`src/rtl/standoff_pkg.sv`:
```
// Shared types for the standoff reaction game.
// State encoding is visible on the state output, so the values are fixed.
package standoff_pkg;

  typedef enum logic [2:0] {
    S_IDLE      = 3'd0,
    S_COUNTDOWN = 3'd1,
    S_HOLD      = 3'd2,
    S_DRAW      = 3'd3,
    S_RESULT    = 3'd4,
    S_GAME_OVER = 3'd5
  } state_t;

  typedef enum logic [1:0] {
    M_NORMAL = 2'd0,
    M_DEMO   = 2'd1,
    M_SIM    = 2'd2
  } mode_t;

  localparam logic [1:0] WIN_NONE = 2'b00;
  localparam logic [1:0] WIN_P1   = 2'b01;
  localparam logic [1:0] WIN_P2   = 2'b10;
  localparam logic [1:0] WIN_TIE  = 2'b11;

  localparam logic [1:0] FOUL_P1  = 2'b01;
  localparam logic [1:0] FOUL_P2  = 2'b10;

  localparam logic [7:0] LFSR_SEED = 8'hA5;

  // x^8+x^6+x^5+x^4+1, Fibonacci form; primitive, so a non-zero seed never reaches zero
  function automatic logic [7:0] lfsr_next(input logic [7:0] l);
    return {l[6:0], l[7] ^ l[5] ^ l[4] ^ l[3]};
  endfunction

endpackage

```
`src/rtl/standoff_tick_gen.sv`:
```
// Game tick divider: one-cycle tick every TICK_DIV clocks, or SIM_DIV when sim=1.
// Ports: clk, reset (sync, active high), pause (freezes counter), sim (divider
// select), tick (1-cycle pulse, never asserted while paused).
module standoff_tick_gen #(
  parameter int TICK_DIV = 50000000,
  parameter int SIM_DIV  = 4
) (
  input  logic clk,
  input  logic reset,
  input  logic pause,
  input  logic sim,
  output logic tick
);

  localparam int MAXD = (TICK_DIV > SIM_DIV) ? TICK_DIV : SIM_DIV;
  localparam int CW   = $clog2(MAXD) + 1;

  logic [CW-1:0] r_cnt;
  logic [CW-1:0] w_last;
  logic          w_wrap;

  assign w_last = sim ? CW'(SIM_DIV - 1) : CW'(TICK_DIV - 1);
  // >= rather than == so a switch to the shorter divider never overruns
  assign w_wrap = (r_cnt >= w_last);
  assign tick   = w_wrap & ~pause;

  always_ff @(posedge clk) begin
    if (reset)       r_cnt <= '0;
    else if (!pause) r_cnt <= w_wrap ? '0 : r_cnt + CW'(1);
  end

endmodule

```
`src/rtl/standoff_round_ctrl.sv`:
```
// Two-player reaction game controller: countdown, random hold, draw window,
// foul/win scoring and game-over detection.
// Ports: clk, reset (sync, active high); start/pause/mode selects/p1_btn/p2_btn
// level inputs; draw, count (thermometer), winner, foul, p1_score, p2_score,
// game_over, state outputs.
module standoff_round_ctrl
  import standoff_pkg::*;
#(
  parameter int TICK_DIV     = 50000000,
  parameter int SIM_DIV      = 4,
  parameter int CD_NORMAL    = 3,
  parameter int CD_DEMO      = 7,
  parameter int CD_SIM       = 1,
  parameter int REACT_TICKS  = 3,
  parameter int RESULT_TICKS = 2,
  parameter int WIN_SCORE    = 5
) (
  input  logic       clk,
  input  logic       reset,
  input  logic       start,
  input  logic       pause,
  input  logic       normal,
  input  logic       demo,
  input  logic       simulation,
  input  logic       p1_btn,
  input  logic       p2_btn,
  output logic       draw,
  output logic [6:0] count,
  output logic [1:0] winner,
  output logic [1:0] foul,
  output logic [2:0] p1_score,
  output logic [2:0] p2_score,
  output logic       game_over,
  output logic [2:0] state
);

  localparam logic [2:0] WIN = 3'(WIN_SCORE);

  state_t     r_state, w_state_n;
  mode_t      r_mode, w_mode_n, w_mode_sel;
  logic [7:0] r_lfsr;
  logic [2:0] r_cd, w_cd_n;
  logic [3:0] r_tmr, w_tmr_n;
  logic [1:0] r_winner, w_winner_n, r_foul, w_foul_n;
  logic [2:0] r_p1, w_p1_n, r_p2, w_p2_n;
  logic       r_start_q, r_p1_q, r_p2_q;
  logic       w_start_e, w_p1_e, w_p2_e, w_tick;

  function automatic logic [2:0] cd_len(input mode_t m);
    case (m)
      M_NORMAL: return 3'(CD_NORMAL);
      M_SIM:    return 3'(CD_SIM);
      default:  return 3'(CD_DEMO);
    endcase
  endfunction

  function automatic logic [2:0] sat_inc(input logic [2:0] s);
    return (s >= WIN) ? s : s + 3'd1;
  endfunction

  standoff_tick_gen #(.TICK_DIV(TICK_DIV), .SIM_DIV(SIM_DIV)) u_tick (
    .clk   (clk),
    .reset (reset),
    .pause (pause),
    .sim   (r_mode == M_SIM),
    .tick  (w_tick)
  );

  // Previous-level registers keep tracking during pause, so a rise that
  // happens while paused is absorbed instead of firing on release.
  assign w_start_e = start  & ~r_start_q & ~pause;
  assign w_p1_e    = p1_btn & ~r_p1_q    & ~pause;
  assign w_p2_e    = p2_btn & ~r_p2_q    & ~pause;

  assign w_mode_sel = demo ? M_DEMO : normal ? M_NORMAL : simulation ? M_SIM : M_DEMO;

  always_comb begin
    w_state_n  = r_state;
    w_mode_n   = r_mode;
    w_cd_n     = r_cd;
    w_tmr_n    = r_tmr;
    w_winner_n = r_winner;
    w_foul_n   = r_foul;
    w_p1_n     = r_p1;
    w_p2_n     = r_p2;
    if (!pause) begin
      case (r_state)
        S_IDLE, S_GAME_OVER: if (w_start_e) begin
          if (r_state == S_GAME_OVER) begin
            w_p1_n = 3'd0;
            w_p2_n = 3'd0;
          end
          w_mode_n   = w_mode_sel;
          w_cd_n     = cd_len(w_mode_sel);
          w_winner_n = WIN_NONE;
          w_foul_n   = 2'b00;
          w_state_n  = S_COUNTDOWN;
        end
        S_COUNTDOWN, S_HOLD: begin
          if (w_p1_e || w_p2_e) begin
            // early press: opponent scores unless both jumped together
            if (w_p1_e && w_p2_e) w_foul_n = FOUL_P1 | FOUL_P2;
            else if (w_p1_e) begin
              w_foul_n = FOUL_P1;
              w_p2_n   = sat_inc(r_p2);
            end else begin
              w_foul_n = FOUL_P2;
              w_p1_n   = sat_inc(r_p1);
            end
            w_cd_n    = 3'd0;
            w_tmr_n   = 4'(RESULT_TICKS);
            w_state_n = S_RESULT;
          end else if (w_tick) begin
            if (r_state == S_COUNTDOWN) begin
              if (r_cd <= 3'd1) begin
                w_cd_n    = 3'd0;
                w_tmr_n   = {1'b0, r_lfsr[2:0]} + 4'd1;
                w_state_n = S_HOLD;
              end else begin
                w_cd_n = r_cd - 3'd1;
              end
            end else if (r_tmr <= 4'd1) begin
              w_tmr_n   = 4'(REACT_TICKS);
              w_state_n = S_DRAW;
            end else begin
              w_tmr_n = r_tmr - 4'd1;
            end
          end
        end
        S_DRAW: begin
          if (w_p1_e || w_p2_e) begin
            if (w_p1_e && w_p2_e) w_winner_n = WIN_TIE;
            else if (w_p1_e) begin
              w_winner_n = WIN_P1;
              w_p1_n     = sat_inc(r_p1);
            end else begin
              w_winner_n = WIN_P2;
              w_p2_n     = sat_inc(r_p2);
            end
            w_tmr_n   = 4'(RESULT_TICKS);
            w_state_n = S_RESULT;
          end else if (w_tick) begin
            if (r_tmr <= 4'd1) begin
              w_winner_n = WIN_NONE;
              w_tmr_n    = 4'(RESULT_TICKS);
              w_state_n  = S_RESULT;
            end else begin
              w_tmr_n = r_tmr - 4'd1;
            end
          end
        end
        S_RESULT: if (w_tick) begin
          if (r_tmr <= 4'd1) begin
            if (r_p1 == WIN || r_p2 == WIN) begin
              w_state_n = S_GAME_OVER;
            end else begin
              w_cd_n     = cd_len(r_mode);
              w_winner_n = WIN_NONE;
              w_foul_n   = 2'b00;
              w_state_n  = S_COUNTDOWN;
            end
          end else begin
            w_tmr_n = r_tmr - 4'd1;
          end
        end
        default: w_state_n = S_IDLE;
      endcase
    end
  end

  always_ff @(posedge clk) begin
    r_start_q <= start;
    r_p1_q    <= p1_btn;
    r_p2_q    <= p2_btn;
    if (reset) begin
      r_state  <= S_IDLE;
      r_mode   <= M_DEMO;
      r_lfsr   <= LFSR_SEED;
      r_cd     <= 3'd0;
      r_tmr    <= 4'd0;
      r_winner <= WIN_NONE;
      r_foul   <= 2'b00;
      r_p1     <= 3'd0;
      r_p2     <= 3'd0;
    end else begin
      r_state  <= w_state_n;
      r_mode   <= w_mode_n;
      r_cd     <= w_cd_n;
      r_tmr    <= w_tmr_n;
      r_winner <= w_winner_n;
      r_foul   <= w_foul_n;
      r_p1     <= w_p1_n;
      r_p2     <= w_p2_n;
      if (!pause) r_lfsr <= lfsr_next(r_lfsr);
    end
  end

  // MSB-first thermometer: n remaining -> top n bits set
  assign count     = ~(7'h7F >> r_cd);
  assign draw      = (r_state == S_DRAW);
  assign game_over = (r_state == S_GAME_OVER);
  assign winner    = r_winner;
  assign foul      = r_foul;
  assign p1_score  = r_p1;
  assign p2_score  = r_p2;
  assign state     = r_state;

endmodule

```
`config.mk`:
```
export PLATFORM = asap7
export DESIGN_NAME = standoff_round_ctrl
export DESIGN_NICKNAME = d
export VERILOG_FILES = /design/src/rtl/standoff_pkg.sv /design/src/rtl/standoff_tick_gen.sv /design/src/rtl/standoff_round_ctrl.sv
export SDC_FILE = /design/constraint.sdc
export NUM_CORES = 1
export LEC_CHECK = 0
export BUFFER_PORTS_ARGS = -buffer_cell BUFx2_ASAP7_75t_R
export CAP_MARGIN = 20
export CELL_PAD_IN_SITES_DETAIL_PLACEMENT = 0
export CELL_PAD_IN_SITES_GLOBAL_PLACEMENT = 1
export CORE_ASPECT_RATIO = 0.8
export CORE_UTILIZATION = 48
export CORNER = WC
export DETAILED_ROUTE_END_ITERATION = 10
export PLACE_DENSITY_LB_ADDON = 0.1
export SLEW_MARGIN = 20
export SYNTH_ARGS = -nofsm -noshare
export SYNTH_HDL_FRONTEND = slang
export SYNTH_SLANG_ARGS = --single-unit
export TNS_END_PERCENT = 100
```
`constraint.sdc`:
```
# times in ps, capacitances in fF
create_clock -name clk -period 824 [get_ports clk]
set_input_delay 164.8 -clock clk [delete_from_list [all_inputs] [get_ports clk]]
set_output_delay 164.8 -clock clk [all_outputs]
set_load 1 [all_outputs]
```
`asap7_excerpts/config.mk`:
```
# Some lines of asap7/config.mk
# The design's config.mk overrides what is set with ?=.
export DONT_USE_CELLS          = *x1p*_ASAP7* *xp*_ASAP7*
export DONT_USE_CELLS          += SDF* ICG*
export IO_PLACER_H             ?= M4
export IO_PLACER_V             ?= M5
export PLACE_DENSITY ?= 0.60
export MIN_ROUTING_LAYER       ?= M2
export MIN_CLK_ROUTING_LAYER   ?= M4
export MAX_ROUTING_LAYER       ?= M7
```
`asap7_excerpts/tech.lef`:
```
# Some lines of asap7/lef/asap7_tech_1x_201209.lef
LAYER M2
  TYPE ROUTING ;
  DIRECTION HORIZONTAL ;
  WIDTH 0.018 ;
  PITCH 0.045 0.036 ;
END M2
LAYER M3
  TYPE ROUTING ;
  DIRECTION VERTICAL ;
  PITCH 0.036 ;
  WIDTH 0.018 ;
END M3
LAYER M4
  TYPE ROUTING ;
  DIRECTION HORIZONTAL ;
  PITCH 0.048 ;
  WIDTH 0.024 ;
END M4
LAYER M5
  TYPE ROUTING ;
  DIRECTION VERTICAL ;
  PITCH 0.048 ;
  WIDTH 0.024 ;
END M5
LAYER M6
  TYPE ROUTING ;
  DIRECTION HORIZONTAL ;
  PITCH 0.064 ;
  WIDTH 0.032 ;
END M6
LAYER M7
  TYPE ROUTING ;
  DIRECTION VERTICAL ;
  PITCH 0.064 ;
  WIDTH 0.032 ;
  TYPE ROUTING ;
  DIRECTION VERTICAL ;
END M7
# Some lines of asap7/lef/asap7sc7p5t_28_R_1x_220121a.lef
SITE asap7sc7p5t
  CLASS CORE ;
  SIZE 0.054 BY 0.270 ;
END asap7sc7p5t
```
`asap7_excerpts/setRC.tcl`:
```
# Some lines of asap7/setRC.tcl
# kohm/um and fF/um, for estimates until the routed wires are extracted.
set_layer_rc -layer M2 -resistance 4.62311E-02 -capacitance 1.84542E-01
set_layer_rc -layer M3 -resistance 3.63251E-02 -capacitance 1.53955E-01
set_layer_rc -layer M4 -resistance 2.03083E-02 -capacitance 1.89434E-01
set_layer_rc -layer M5 -resistance 1.93005E-02 -capacitance 1.71593E-01
set_layer_rc -layer M6 -resistance 1.18619E-02 -capacitance 1.76146E-01
set_layer_rc -layer M7 -resistance 1.25311E-02 -capacitance 1.47030E-01
set_wire_rc -signal -resistance 3.23151E-02 -capacitance 1.73323E-01
set_wire_rc -clock -resistance 5.13971E-02 -capacitance 1.44549E-01
```
`asap7_excerpts/cells.lib`:
```
/* Parts of the Liberty data used for synthesis and timing (excerpt, values as in the source). It
   holds, for a selection of cell families, the type with the most total area after synthesis of run
   1. It also covers part of the worst setup path after layout of run 1. Delay tables are given for
   some arcs of that path. Further tables are examples, with their first few index points only. All
   files have the units and conditions of the first. Everything else is left out. */
/* asap7/lib/NLDM/asap7sc7p5t_AO_RVT_SS_nldm_211120.lib.gz */
library (asap7sc7p5t_AO_RVT_SS_nldm_211120) {
  delay_model : table_lookup;
  capacitive_load_unit (1,ff);
  leakage_power_unit : "1pW";
  time_unit : "1ps";
  voltage_unit : "1V";
  nom_temperature : 100;
  nom_voltage : 0.63;
  operating_conditions (PVT_0P63V_100C) {
    process : 1;
    temperature : 100;
    voltage : 0.63;
  }
  cell (AO21x1_ASAP7_75t_R) {
    area : 0.08748;
    leakage_power () {
      value : 1595.57;
    }
    pin (Y) {
      direction : output;
      function : "(A1 * A2) + (B)";
      max_capacitance : 46.08;
    }
    pin (A1) {
      direction : input;
      capacitance : 0.514506;
      rise_capacitance : 0.514506;
      fall_capacitance : 0.50706;
    }
    pin (A2) {
      direction : input;
      capacitance : 0.528252;
      rise_capacitance : 0.528014;
      fall_capacitance : 0.528252;
    }
    pin (B) {
      direction : input;
      capacitance : 0.529141;
      rise_capacitance : 0.525341;
      fall_capacitance : 0.529141;
    }
  }
}
/* asap7/lib/NLDM/asap7sc7p5t_SEQ_RVT_SS_nldm_220123.lib */
library (asap7sc7p5t_SEQ_RVT_SS_nldm_220123) {
  power_lut_template (passive_power_template_7x1) {
    variable_1 : input_transition_time;
  }
  cell (DFFHQNx1_ASAP7_75t_R) {
    area : 0.2916;
    leakage_power () {
      value : 3148.24;
    }
    pin (QN) {
      direction : output;
      function : "IQN";
      max_capacitance : 46.08;
    }
    pin (CLK) {
      direction : input;
      capacitance : 0.446638;
      rise_capacitance : 0.446567;
      fall_capacitance : 0.446638;
      internal_power () {
        when : "(!D * !QN)";
        fall_power (passive_power_template_7x1) {
          index_1 ("5, 10");
          values ( \
            "0.451302, 0.449199" \
          );
        }
      }
    }
    pin (D) {
      direction : input;
      capacitance : 0.524726;
      rise_capacitance : 0.524726;
      fall_capacitance : 0.518657;
    }
    ff (IQN,IQNN) {
      clocked_on : "CLK";
      next_state : "!D";
    }
  }
}
/* asap7/lib/NLDM/asap7sc7p5t_SIMPLE_RVT_SS_nldm_211120.lib.gz */
library (asap7sc7p5t_SIMPLE_RVT_SS_nldm_211120) {
  lu_table_template (delay_template_7x7_x1) {
    variable_1 : input_net_transition;
    variable_2 : total_output_net_capacitance;
  }
  power_lut_template (power_template_7x7_x1) {
    variable_1 : input_transition_time;
    variable_2 : total_output_net_capacitance;
  }
  cell (AND3x1_ASAP7_75t_R) {
    area : 0.08748;
    leakage_power () {
      value : 1507.8;
    }
    pin (Y) {
      direction : output;
      function : "(A * B * C)";
      max_capacitance : 46.08;
      timing () {
        related_pin : "C";
        timing_sense : positive_unate;
        timing_type : combinational;
        cell_rise (delay_template_7x7_x1) {
          index_1 ("5, 10, 20, 40, 80, 160, 320");
          index_2 ("0.72, 1.44, 2.88, 5.76, 11.52, 23.04, 46.08");
          values ( \
            "34.1671, 40.0659, 50.325, 69.287, 106.292, 179.949, 327.05", \
            "35.3801, 41.2775, 51.5243, 70.4893, 107.495, 181.143, 328.236", \
            "37.4584, 43.3285, 53.571, 72.5493, 109.565, 183.218, 330.315", \
            "41.2338, 47.1267, 57.3482, 76.3289, 113.352, 187.009, 334.128", \
            "47.3412, 53.3992, 63.8947, 83.0765, 120.132, 193.68, 340.797", \
            "56.6691, 63.0106, 73.7099, 93.0475, 130.483, 204.179, 351.303", \
            "70.0145, 76.8904, 88.2058, 107.824, 145.312, 219.354, 366.719" \
          );
        }
      }
    }
    pin (A) {
      direction : input;
      capacitance : 0.548668;
      rise_capacitance : 0.547046;
      fall_capacitance : 0.548668;
    }
    pin (B) {
      direction : input;
      capacitance : 0.511133;
      rise_capacitance : 0.511133;
      fall_capacitance : 0.501984;
    }
    pin (C) {
      direction : input;
      capacitance : 0.510343;
      rise_capacitance : 0.510343;
      fall_capacitance : 0.499426;
    }
  }
  cell (NAND2x1_ASAP7_75t_R) {
    area : 0.08748;
    leakage_power () {
      value : 1019.9;
    }
    pin (Y) {
      direction : output;
      function : "(!A) + (!B)";
      max_capacitance : 46.08;
      timing () {
        related_pin : "B";
        timing_sense : negative_unate;
        timing_type : combinational;
        cell_rise (delay_template_7x7_x1) {
          index_1 ("5, 10, 20, 40, 80, 160, 320");
          index_2 ("0.72, 1.44, 2.88, 5.76, 11.52, 23.04, 46.08");
          values ( \
            "12.3744, 17.2705, 26.6898, 45.2205, 82.0822, 155.694, 302.851", \
            "13.9611, 18.9133, 28.3629, 46.9443, 83.8282, 157.491, 304.64", \
            "17.548, 22.3197, 31.8669, 50.5575, 87.4359, 161.049, 308.168", \
            "23.1055, 29.3877, 39.2225, 57.8283, 94.6082, 168.332, 315.63", \
            "30.7731, 39.3122, 52.6255, 72.7843, 109.539, 182.741, 330.503", \
            "41.2719, 53.0757, 71.5333, 99.1841, 140.36, 213.306, 360.3", \
            "56.4957, 71.9807, 96.7436, 134.789, 192.036, 275.345, 422.132" \
          );
        }
      }
      internal_power () {
        related_pin : "B";
        rise_power (power_template_7x7_x1) {
          index_1 ("5, 10");
          index_2 ("0.72, 1.44, 2.88");
          values ( \
            "0.154834, 0.159677, 0.1632", \
            "0.148475, 0.154539, 0.158739" \
          );
        }
      }
    }
    pin (A) {
      direction : input;
      capacitance : 0.924899;
      rise_capacitance : 0.924899;
      fall_capacitance : 0.89242;
    }
    pin (B) {
      direction : input;
      capacitance : 0.924444;
      rise_capacitance : 0.924352;
      fall_capacitance : 0.924444;
    }
  }
  cell (OR3x1_ASAP7_75t_R) {
    area : 0.08748;
    pin (Y) {
      direction : output;
      function : "(A) + (B) + (C)";
      max_capacitance : 46.08;
      timing () {
        related_pin : "C";
        timing_sense : positive_unate;
        timing_type : combinational;
        cell_fall (delay_template_7x7_x1) {
          index_1 ("5, 10, 20, 40, 80, 160, 320");
          index_2 ("0.72, 1.44, 2.88, 5.76, 11.52, 23.04, 46.08");
          values ( \
            "43.1336, 48.6578, 57.6897, 73.1781, 101.795, 157.706, 269.092", \
            "44.2832, 49.8127, 58.8612, 74.3498, 102.966, 158.86, 270.26", \
            "46.2898, 51.8108, 60.8392, 76.32, 104.954, 160.882, 272.265", \
            "49.9615, 55.4759, 64.4735, 79.9924, 108.598, 164.506, 275.89", \
            "55.8616, 61.5917, 70.8082, 86.4769, 115.17, 171.063, 282.463", \
            "63.9555, 70.0792, 79.7669, 95.8531, 124.937, 181.136, 292.48", \
            "75.9836, 82.5547, 92.858, 109.67, 139.301, 195.703, 307.468" \
          );
        }
      }
    }
    pin (A) {
      direction : input;
      capacitance : 0.549179;
      rise_capacitance : 0.549179;
      fall_capacitance : 0.548439;
    }
    pin (B) {
      direction : input;
      capacitance : 0.510903;
      rise_capacitance : 0.504309;
      fall_capacitance : 0.510903;
    }
    pin (C) {
      direction : input;
      capacitance : 0.511424;
      rise_capacitance : 0.50249;
      fall_capacitance : 0.511424;
    }
  }
}
```
* Cells and area after synthesis of run 1, for the excerpt's cell types *
cells by type
  cell type         count  area of all instances (um2)
  DFFHQNx1          59     17.204
  NAND2x1           40     3.499
  AND3x1            37     3.237
  AO21x1            28     2.449
  OR3x1             21     1.837
  other types (29)  220    23.051
  total             405    51.278

* Worst setup path after layout of run 1, arc by arc *
Loads are pin plus wire capacitance. Wire resistance can move a delay away from a plain table lookup.

start of the path
  kind = register to register
  clock arrival at the launching flip-flop = 89.4 ps

arcs
  cell type  arc        transitions   wire delay to the input (ps)  slew at the input (ps)  load capacitance (fF)  cell delay (ps)
  DFFHQNx1   CLK to QN  rise to fall  0.0                           31.4                    3.29                   102.3
  OR5x1      D to Y     fall to fall  0.2                           59.6                    4.16                   104.8
  OR5x1      E to Y     fall to fall  0.2                           64.0                    4.02                   105.0
  OR5x1      E to Y     fall to fall  0.7                           62.9                    4.52                   108.0
  OR5x1      E to Y     fall to fall  0.7                           68.4                    3.29                   101.1
  OR3x1      C to Y     fall to fall  0.4                           54.5                    1.59                   58.6
  NAND2x1    B to Y     fall to rise  0.1                           28.9                    0.56                   18.8
  AND3x1     C to Y     rise to rise  0.0                           27.7                    0.58                   37.8

end of the path
  arrival = 728.1 ps
  data required time = 892.7 ps
  path slack = 164.6 ps

==> results.py, run 1 <==
metrics = {
    "run_status": {
        "status": "finished, final reports clean",
    },
    "pwr": {
        "internal_power_mw": 0.168,
        "power-per-cell-area_nw_per_um2": 4670,
        "power.static_leakage_nw": 702,
        "power.switching_mw": 0.0923,
        "clk_network_pwr_share": 0.221,
        "ir_worst_vdd_v": 0.00144,
        "switching_fraction_of_total_power": 0.354,
        "power.sequential.fraction": 0.348,
        "pwr-share-comb": 0.431,
    },
    "die": {
        "design.core.area_um2": 102,
        "vertical_extent_of_the_die_um": 11.2,
        "floorplan_row_count": 33,
        "die_area_um2": 152,
        "design.portCount": 31,
        "floorplan.initialDensity": 0.500,
        "fp.dieW_um": 13.6,
    },
    "critical_path": {
        "worst_path_largest_cell_delay_ps": 108,
        "max_fanout_on_critical_path": 6,
        "worstRegToRegCells": 7,
        "worst_path_max_delay_cell": "OR5x1_ASAP7_75t_R",
        "crit_required_ps": 893,
        "path_buf_inv": 0,
        "crit_end_category": "flip-flop",
        "regToRegSetupSlack_ps": 165,
        "critical_path.reg2reg.endpoint": "u_tick.r_cnt[22]",
        "startpoint_type": "flip-flop",
        "crit_path_cell_trace": "OR5x1 > OR5x1 > OR5x1 > OR5x1 > OR3x1 > NAND2x1 > AND3x1",
        "setup.worst_path.class": "reg -> reg",
        "regToRegStartpoint": "u_tick.r_cnt[2]",
        "worst-endpoint-arrival_ps": 728,
        "worst_path_top_cell_family_by_delay": "simple AND/OR/NAND/NOR gates",
        "cpMostUsedCell": "OR5x1_ASAP7_75t_R",
    },
    "synth": {
        "synth_top_area_frac": 0.336,
        "synthDominantAreaCellType": "DFFHQNx1_ASAP7_75t_R",
        "ys_top_cells_by_count": "DFFHQNx1_ASAP7_75t_R (59), NAND2x1_ASAP7_75t_R (40), AND3x1_ASAP7_75t_R (37)",
        "ys_warn_count": 1,
        "synthMostInstantiatedCell": "DFFHQNx1_ASAP7_75t_R",
        "avgSynthCellArea_um2": 0.127,
        "postSynthCellCount": 405,
        "synth_flop_cell": "DFFHQNx1_ASAP7_75t_R",
        "synthesis.area_um2": 51.3,
        "syn_nets": 414,
        "synth.distinct_cells": 34,
        "synth-seq-cells": 59,
        "yosysSeqAreaShare": 0.336,
        "async_flop_share": 0,
        "top_cells_by_area_in_the_synthesized_netlist": "DFFHQNx1_ASAP7_75t_R (34%), NAND2x1_ASAP7_75t_R (6.8%), AND3x1_ASAP7_75t_R (6.3%)",
    },
    "worst_hold_path": {
        "worst_hold_startpoint": "p2_btn",
        "hold-path-cell-count": 1,
        "hold_path.class": "in -> reg",
        "worstHoldEndpoint": "r_p2_q",
    },
    "layout": {
        "diodes": 0,
        "layout.cell_area.non_filler_um2": 55.8,
        "syn2layout_area_growth_pct": 8.87,
        "drive_gt1_frac": 0.335,
        "final_core_util": 0.545,
        "nets": 434,
        "fin_cells": 496,
    },
    "route": {
        "route.vias.total": 3600,
        "first_iter_violations": 60,
        "detail_route.vias_per_cell": 7.26,
        "postRouteAntennaNets": 0,
        "postRouteWirelength_um": 954,
        "drt-wirelength-per-cell_um": 1.92,
        "post-route-drc-count": 0,
        "drt_pass1_iterations": 4,
    },
    "clocking": {
        "cts.reportedPaths.clkPinSlew_ps": 31,
        "worstSkewPairLatency_ps": 90,
        "clock_tree.buffer_depth": 2,
        "cts-buffers-inserted": 9,
        "clockRootBuffer": "BUFx4_ASAP7_75t_R",
        "cts_tree": "done",
        "cts_setup_buffers": 0,
        "cts.repair.resized": 0,
        "tritoncts_num_sinks": 59,
        "cts_hold_repair.buffers": 0,
        "cts.htree.levels": 3,
    },
    "timing": {
        "hold_violation_count_in_the_final_report": 0,
        "final-setup-viol-count": 0,
        "max_slew_margin": 0.460,
        "fmax_mhz": 1520,
        "post-route-period-util": 0.800,
        "timing.final.max_slew_violations": 0,
        "worst_slew_pin_slew_ps": 173,
        "fin_worst_skew_ps": 5.47,
        "worst_hold_slack_ps": 78.6,
        "totalNegativeSetupSlack_ps": 0,
        "grt_setup_unrepaired": "false",
        "final.min_clock_period_ps": 659,
    },
    "global_routing": {
        "pin_count_of_the_biggest_net_entering_global_routing": 23,
        "grt_usage": 0.0792,
        "first_global_vias": 3202,
        "grt.overflow.total": 0,
        "grt_pass1_wl_um": 1520,
    },
    "flow_run": {
        "max_cap_violations": 0,
    },
    "place": {
        "hpwl_um": 699,
        "numPortBuffers": 30,
        "dpl.cell_count": 480,
        "gp_congestion": 0.548,
        "placement.cell_area_um2": 53.9,
    },
}
## logic make-up after synthesis
group / synth area share
AOI/OAI and AO/OA: 0.249
buffers and inverters: 0.0606
xor gates and xnor gates: 0.0500
DFF: 0.336
and+or+nand+nor: 0.305
## through the flow
step	worst slack, ps	total power [mW]
6_report	165	0.261
4_1_cts	166	0.261
3_5_place_dp	89.4	0.205
5_1_grt	144	0.270
3_3_place_gp	93.9	0.205
2_1_floorplan	140	0.191
## final cells by class
class / instances / area [um2]
Fill cell: 574 / 46.7
Multi-Input combinational cell: 291 / 31.0
Sequential cell: 59 / 17.2
Timing Repair Buffer: 33 / 2.41
Tap cell: 66 / 1.92
Clock buffer: 14 / 1.82
Inverter: 31 / 1.36
Clock inverter: 2 / 0.146
## layout by cell type (no fill, tap or decap)
cell,count
DFFHQNx1_ASAP7_75t_R,59
NAND2x1_ASAP7_75t_R,40
AND3x1_ASAP7_75t_R,37
BUFx2_ASAP7_75t_R,33
INVx1_ASAP7_75t_R,31
AO21x1_ASAP7_75t_R,28
AND2x2_ASAP7_75t_R,23
OR3x1_ASAP7_75t_R,21
OR2x2_ASAP7_75t_R,20
OA211x2_ASAP7_75t_R,17
AOI211x1_ASAP7_75t_R,11
NOR2x1_ASAP7_75t_R,10
OAI21x1_ASAP7_75t_R,10
XNOR2x2_ASAP7_75t_R,10
OA21x2_ASAP7_75t_R,9
BUFx4_ASAP7_75t_R,9
AOI21x1_ASAP7_75t_R,8
OR4x1_ASAP7_75t_R,7
XOR2x2_ASAP7_75t_R,6
AND4x1_ASAP7_75t_R,5
AO32x1_ASAP7_75t_R,5
AO211x2_ASAP7_75t_R,4
OR5x1_ASAP7_75t_R,4
BUFx4f_ASAP7_75t_R,4
OA31x2_ASAP7_75t_R,2
NAND3x1_ASAP7_75t_R,2
AND5x1_ASAP7_75t_R,2
AO22x1_ASAP7_75t_R,2
INVx3_ASAP7_75t_R,2
AO221x1_ASAP7_75t_R,1
AO33x2_ASAP7_75t_R,1
AO31x2_ASAP7_75t_R,1
OA33x2_ASAP7_75t_R,1
NOR3x1_ASAP7_75t_R,1
OAI22x1_ASAP7_75t_R,1
AOI22x1_ASAP7_75t_R,1
OA221x2_ASAP7_75t_R,1
BUFx24_ASAP7_75t_R,1
## worst reg2reg max path, stage by stage (launching register included)
cell and delay (ps):
DFFHQNx1_ASAP7_75t_R 102, OR5x1_ASAP7_75t_R 105, OR5x1_ASAP7_75t_R 105, OR5x1_ASAP7_75t_R 109, OR5x1_ASAP7_75t_R 102, OR3x1_ASAP7_75t_R 59, NAND2x1_ASAP7_75t_R 19, AND3x1_ASAP7_75t_R 38
## worst max path at each step
stage,from,to,slack [ps],cells past startpoint
after floorplan,pause,u_tick.r_cnt[22],140,7
after global placement,pause,u_tick.r_cnt[22],94,8
after detailed placement,pause,u_tick.r_cnt[22],89,8
after CTS,u_tick.r_cnt[2],u_tick.r_cnt[22],166,7
after global routing,u_tick.r_cnt[2],u_tick.r_cnt[22],144,7
final,u_tick.r_cnt[2],u_tick.r_cnt[22],165,7
## per-layer routing
metal	wire length (um)	track usage	vias up
M1	-	-	1468
M2	477	0.209	1985
M3	391	0.131	126
M4	66	0.0296	21
M5	18	0.0203	0
M6	0	0	0
M7	0	0	-
## flip-flops by register name, summed over array words and instances, names as in the netlist, 3 cells and up
name          flops
u_tick.r_cnt     26
r_lfsr            8
state             3
r_tmr             4
p2_score          3
p1_score          3
r_cd              3
## power groups by stage
stage	clock, mW	combinational, mW	sequential [mW]
CTS	0.0585	0.112	0.0907
global placement	0	0.112	0.0931
global route	0.0608	0.117	0.0913
detailed placement	0	0.111	0.0932
finish	0.0576	0.112	0.0907
floorplan	0	0.103	0.0879
Note: power is estimated with default switching activity, not from simulation.
==> inputs of run 2 (changes only) <==
==> constraint.sdc (replaced) <==
# times in ps, capacitances in fF
create_clock -name clk -period 618 [get_ports clk]
set_input_delay 123.6 -clock clk [delete_from_list [all_inputs] [get_ports clk]]
set_output_delay 123.6 -clock clk [all_outputs]
set_load 1 [all_outputs]
==> run 2 against run 1 <==
Utilization rose by 0.48 points. Worst hold slack got worse by 42 ps. Cell area rose by 0.89%. Maximum frequency rose by 15%. First-iteration DRC count fell by 17%. Register-to-register slack got worse by 120 ps. Largest power group unchanged.
==> results.py, run 2 (synthesis gave the netlist of run 1 again) <==
metrics = {
    "run_status": {
        "status": "finished, final reports clean",
    },
    "clocking": {
        "cts.htree.levels": 3,
        "worstSkewPairLatency_ps": 91,
        "clockRootBuffer": "BUFx4_ASAP7_75t_R",
        "cts_setup_buffers": 0,
        "clock_tree.buffer_depth": 2,
        "cts.repair.resized": 0,
        "cts.reportedPaths.clkPinSlew_ps": 31,
        "cts-buffers-inserted": 9,
        "tritoncts_num_sinks": 59,
        "cts_hold_repair.buffers": 0,
        "cts_tree": "done",
    },
    "critical_path": {
        "regToRegStartpoint": "u_tick.r_cnt[3]",
        "worst_path_max_delay_cell": "DFFHQNx1_ASAP7_75t_R",
        "regToRegSetupSlack_ps": 46,
        "max_fanout_on_critical_path": 4,
        "crit_end_category": "flip-flop",
        "worst-endpoint-arrival_ps": 636,
        "crit_path_cell_trace": "OR5x1 > OR5x1 > OR5x1 > OR4x1 > OR2x2 > OR3x1 > AOI211x1",
        "cpMostUsedCell": "OR5x1_ASAP7_75t_R",
        "critical_path.reg2reg.endpoint": "u_tick.r_cnt[25]",
        "worstRegToRegCells": 7,
        "startpoint_type": "flip-flop",
        "setup.worst_path.class": "reg -> reg",
        "worst_path_largest_cell_delay_ps": 98,
        "crit_required_ps": 681,
    },
    "route": {
        "postRouteAntennaNets": 0,
        "detail_route.vias_per_cell": 7.40,
        "drt_pass1_iterations": 4,
        "drt-wirelength-per-cell_um": 1.92,
        "postRouteWirelength_um": 972,
        "dr.max_layer_used": "M5",
        "m3WireLength_um": 407,
        "post-route-drc-count": 0,
        "m4_length_um": 73,
        "wire_length_on_m2_um": 473,
        "first_iter_violations": 50,
        "route.vias.total": 3745,
    },
    "place": {
        "dpl.cell_count": 492,
        "hpwl_um": 718,
        "gp_congestion": 0.531,
        "pre_cts_slack_ps": 8.58,
        "numPortBuffers": 30,
    },
    "pwr": {
        "power-per-cell-area_nw_per_um2": 6020,
        "post-layout-total-power_mw": 0.339,
        "ir_worst_vdd_v": 0.00163,
        "power.static_leakage_nw": 713,
    },
    "die": {
        "fp.dieW_um": 13.6,
        "die_area_um2": 152,
        "design.portCount": 31,
        "floorplan_row_count": 33,
        "vertical_extent_of_the_die_um": 11.2,
        "design.core.area_um2": 102,
        "floorplan.initialDensity": 0.500,
    },
    "global_routing": {
        "pin_count_of_the_biggest_net_entering_global_routing": 23,
        "grt.overflow.total": 0,
        "grt_usage": 0.0810,
        "first_global_vias": 3250,
        "grt_pass1_wl_um": 1560,
    },
    "layout": {
        "layout_common_cells": "DFFHQNx1_ASAP7_75t_R (59), BUFx2_ASAP7_75t_R (46), NAND2x1_ASAP7_75t_R (40), AND3x1_ASAP7_75t_R (37), INVx1_ASAP7_75t_R (31)",
        "syn2layout_area_growth_pct": 9.84,
        "number_of_flip_flops_in_the_largest_register": 26,
        "largest_register": "u_tick.r_cnt",
        "largest_registers": "u_tick.r_cnt: 26 flops, r_lfsr: 8 flops, r_tmr: 4 flops",
        "mostFrequentLayoutCell": "DFFHQNx1_ASAP7_75t_R",
        "nets": 446,
        "diodes": 0,
        "drive_gt1_frac": 0.350,
        "fin_cells": 506,
    },
    "timing": {
        "final.min_clock_period_ps": 572,
        "max_slew_margin": 0.535,
        "final.setup.worst_slack_ps": 45.5,
        "hold_violation_count_in_the_final_report": 0,
        "worst_slew_pin_slew_ps": 149,
        "final-setup-viol-count": 0,
        "grt_setup_unrepaired": "false",
        "fmax_mhz": 1750,
        "totalNegativeSetupSlack_ps": 0,
        "fin_worst_skew_ps": 6.93,
        "post-route-period-util": 0.926,
        "timing.final.max_slew_violations": 0,
    },
    "worst_hold_path": {
        "worstHoldEndpoint": "r_p2_q",
        "worst_hold_startpoint": "p2_btn",
        "hold_path.class": "in -> reg",
        "hold-path-cell-count": 1,
    },
    "flow_run": {
        "max_cap_violations": 0,
    },
}
==> run 2: per-layer routing <==
metal | global-route usage | up-vias
M7 | 0 | -
M6 | 0 | 0
M5 | 0.0200 | 0
M4 | 0.0312 | 19
M3 | 0.132 | 179
M2 | 0.216 | 2057
M1 | - | 1490
==> run 2: final cells by class <==
cell class | instances | area, um2
fill | 577 | 46.2
multi-input combinational | 291 | 31.0
sequential | 59 | 17.2
timing repair buffer | 45 | 3.28
tap | 66 | 1.92
clock buffer | 13 | 1.52
inverter | 31 | 1.36
clock inverter | 1 | 0.0729
==> run 2: worst max path at each step <==
stage                        to  cells after the start            start
2_1_floorplan  u_tick.r_cnt[23]                      7            pause
3_3_place_gp   u_tick.r_cnt[22]                      8            pause
3_5_place_dp   u_tick.r_cnt[22]                      8            pause
4_1_cts        u_tick.r_cnt[25]                      7  u_tick.r_cnt[3]
5_1_grt        u_tick.r_cnt[25]                      7  u_tick.r_cnt[3]
6_report       u_tick.r_cnt[25]                      7  u_tick.r_cnt[3]
==> run 2: power breakdown <==
part	internal, mW	leakage [nW]	switching (mW)
clock network	0.0350	27.2	0.0315
logic	0.0769	528	0.0759
registers	0.105	158	0.0143
==> run 2: through the flow <==
step | hold slack (ps) | util | area (um2)
detailed placement | 99.2 | 0.534 | 54.7
floorplan | 94.6 | - | 51.3
CTS | 35.8 | 0.550 | 56.3
finish | 36.9 | 0.550 | 56.3
global route | 31.2 | 0.550 | 56.3
global placement | 96.6 | 0.534 | 54.7
==> run 2: worst max-delay path, delay by kind of cell, from the launching register on <==
kind,cells,cell delay [ps]
compound gates,1,25
simple gates,6,421
flops,1,98
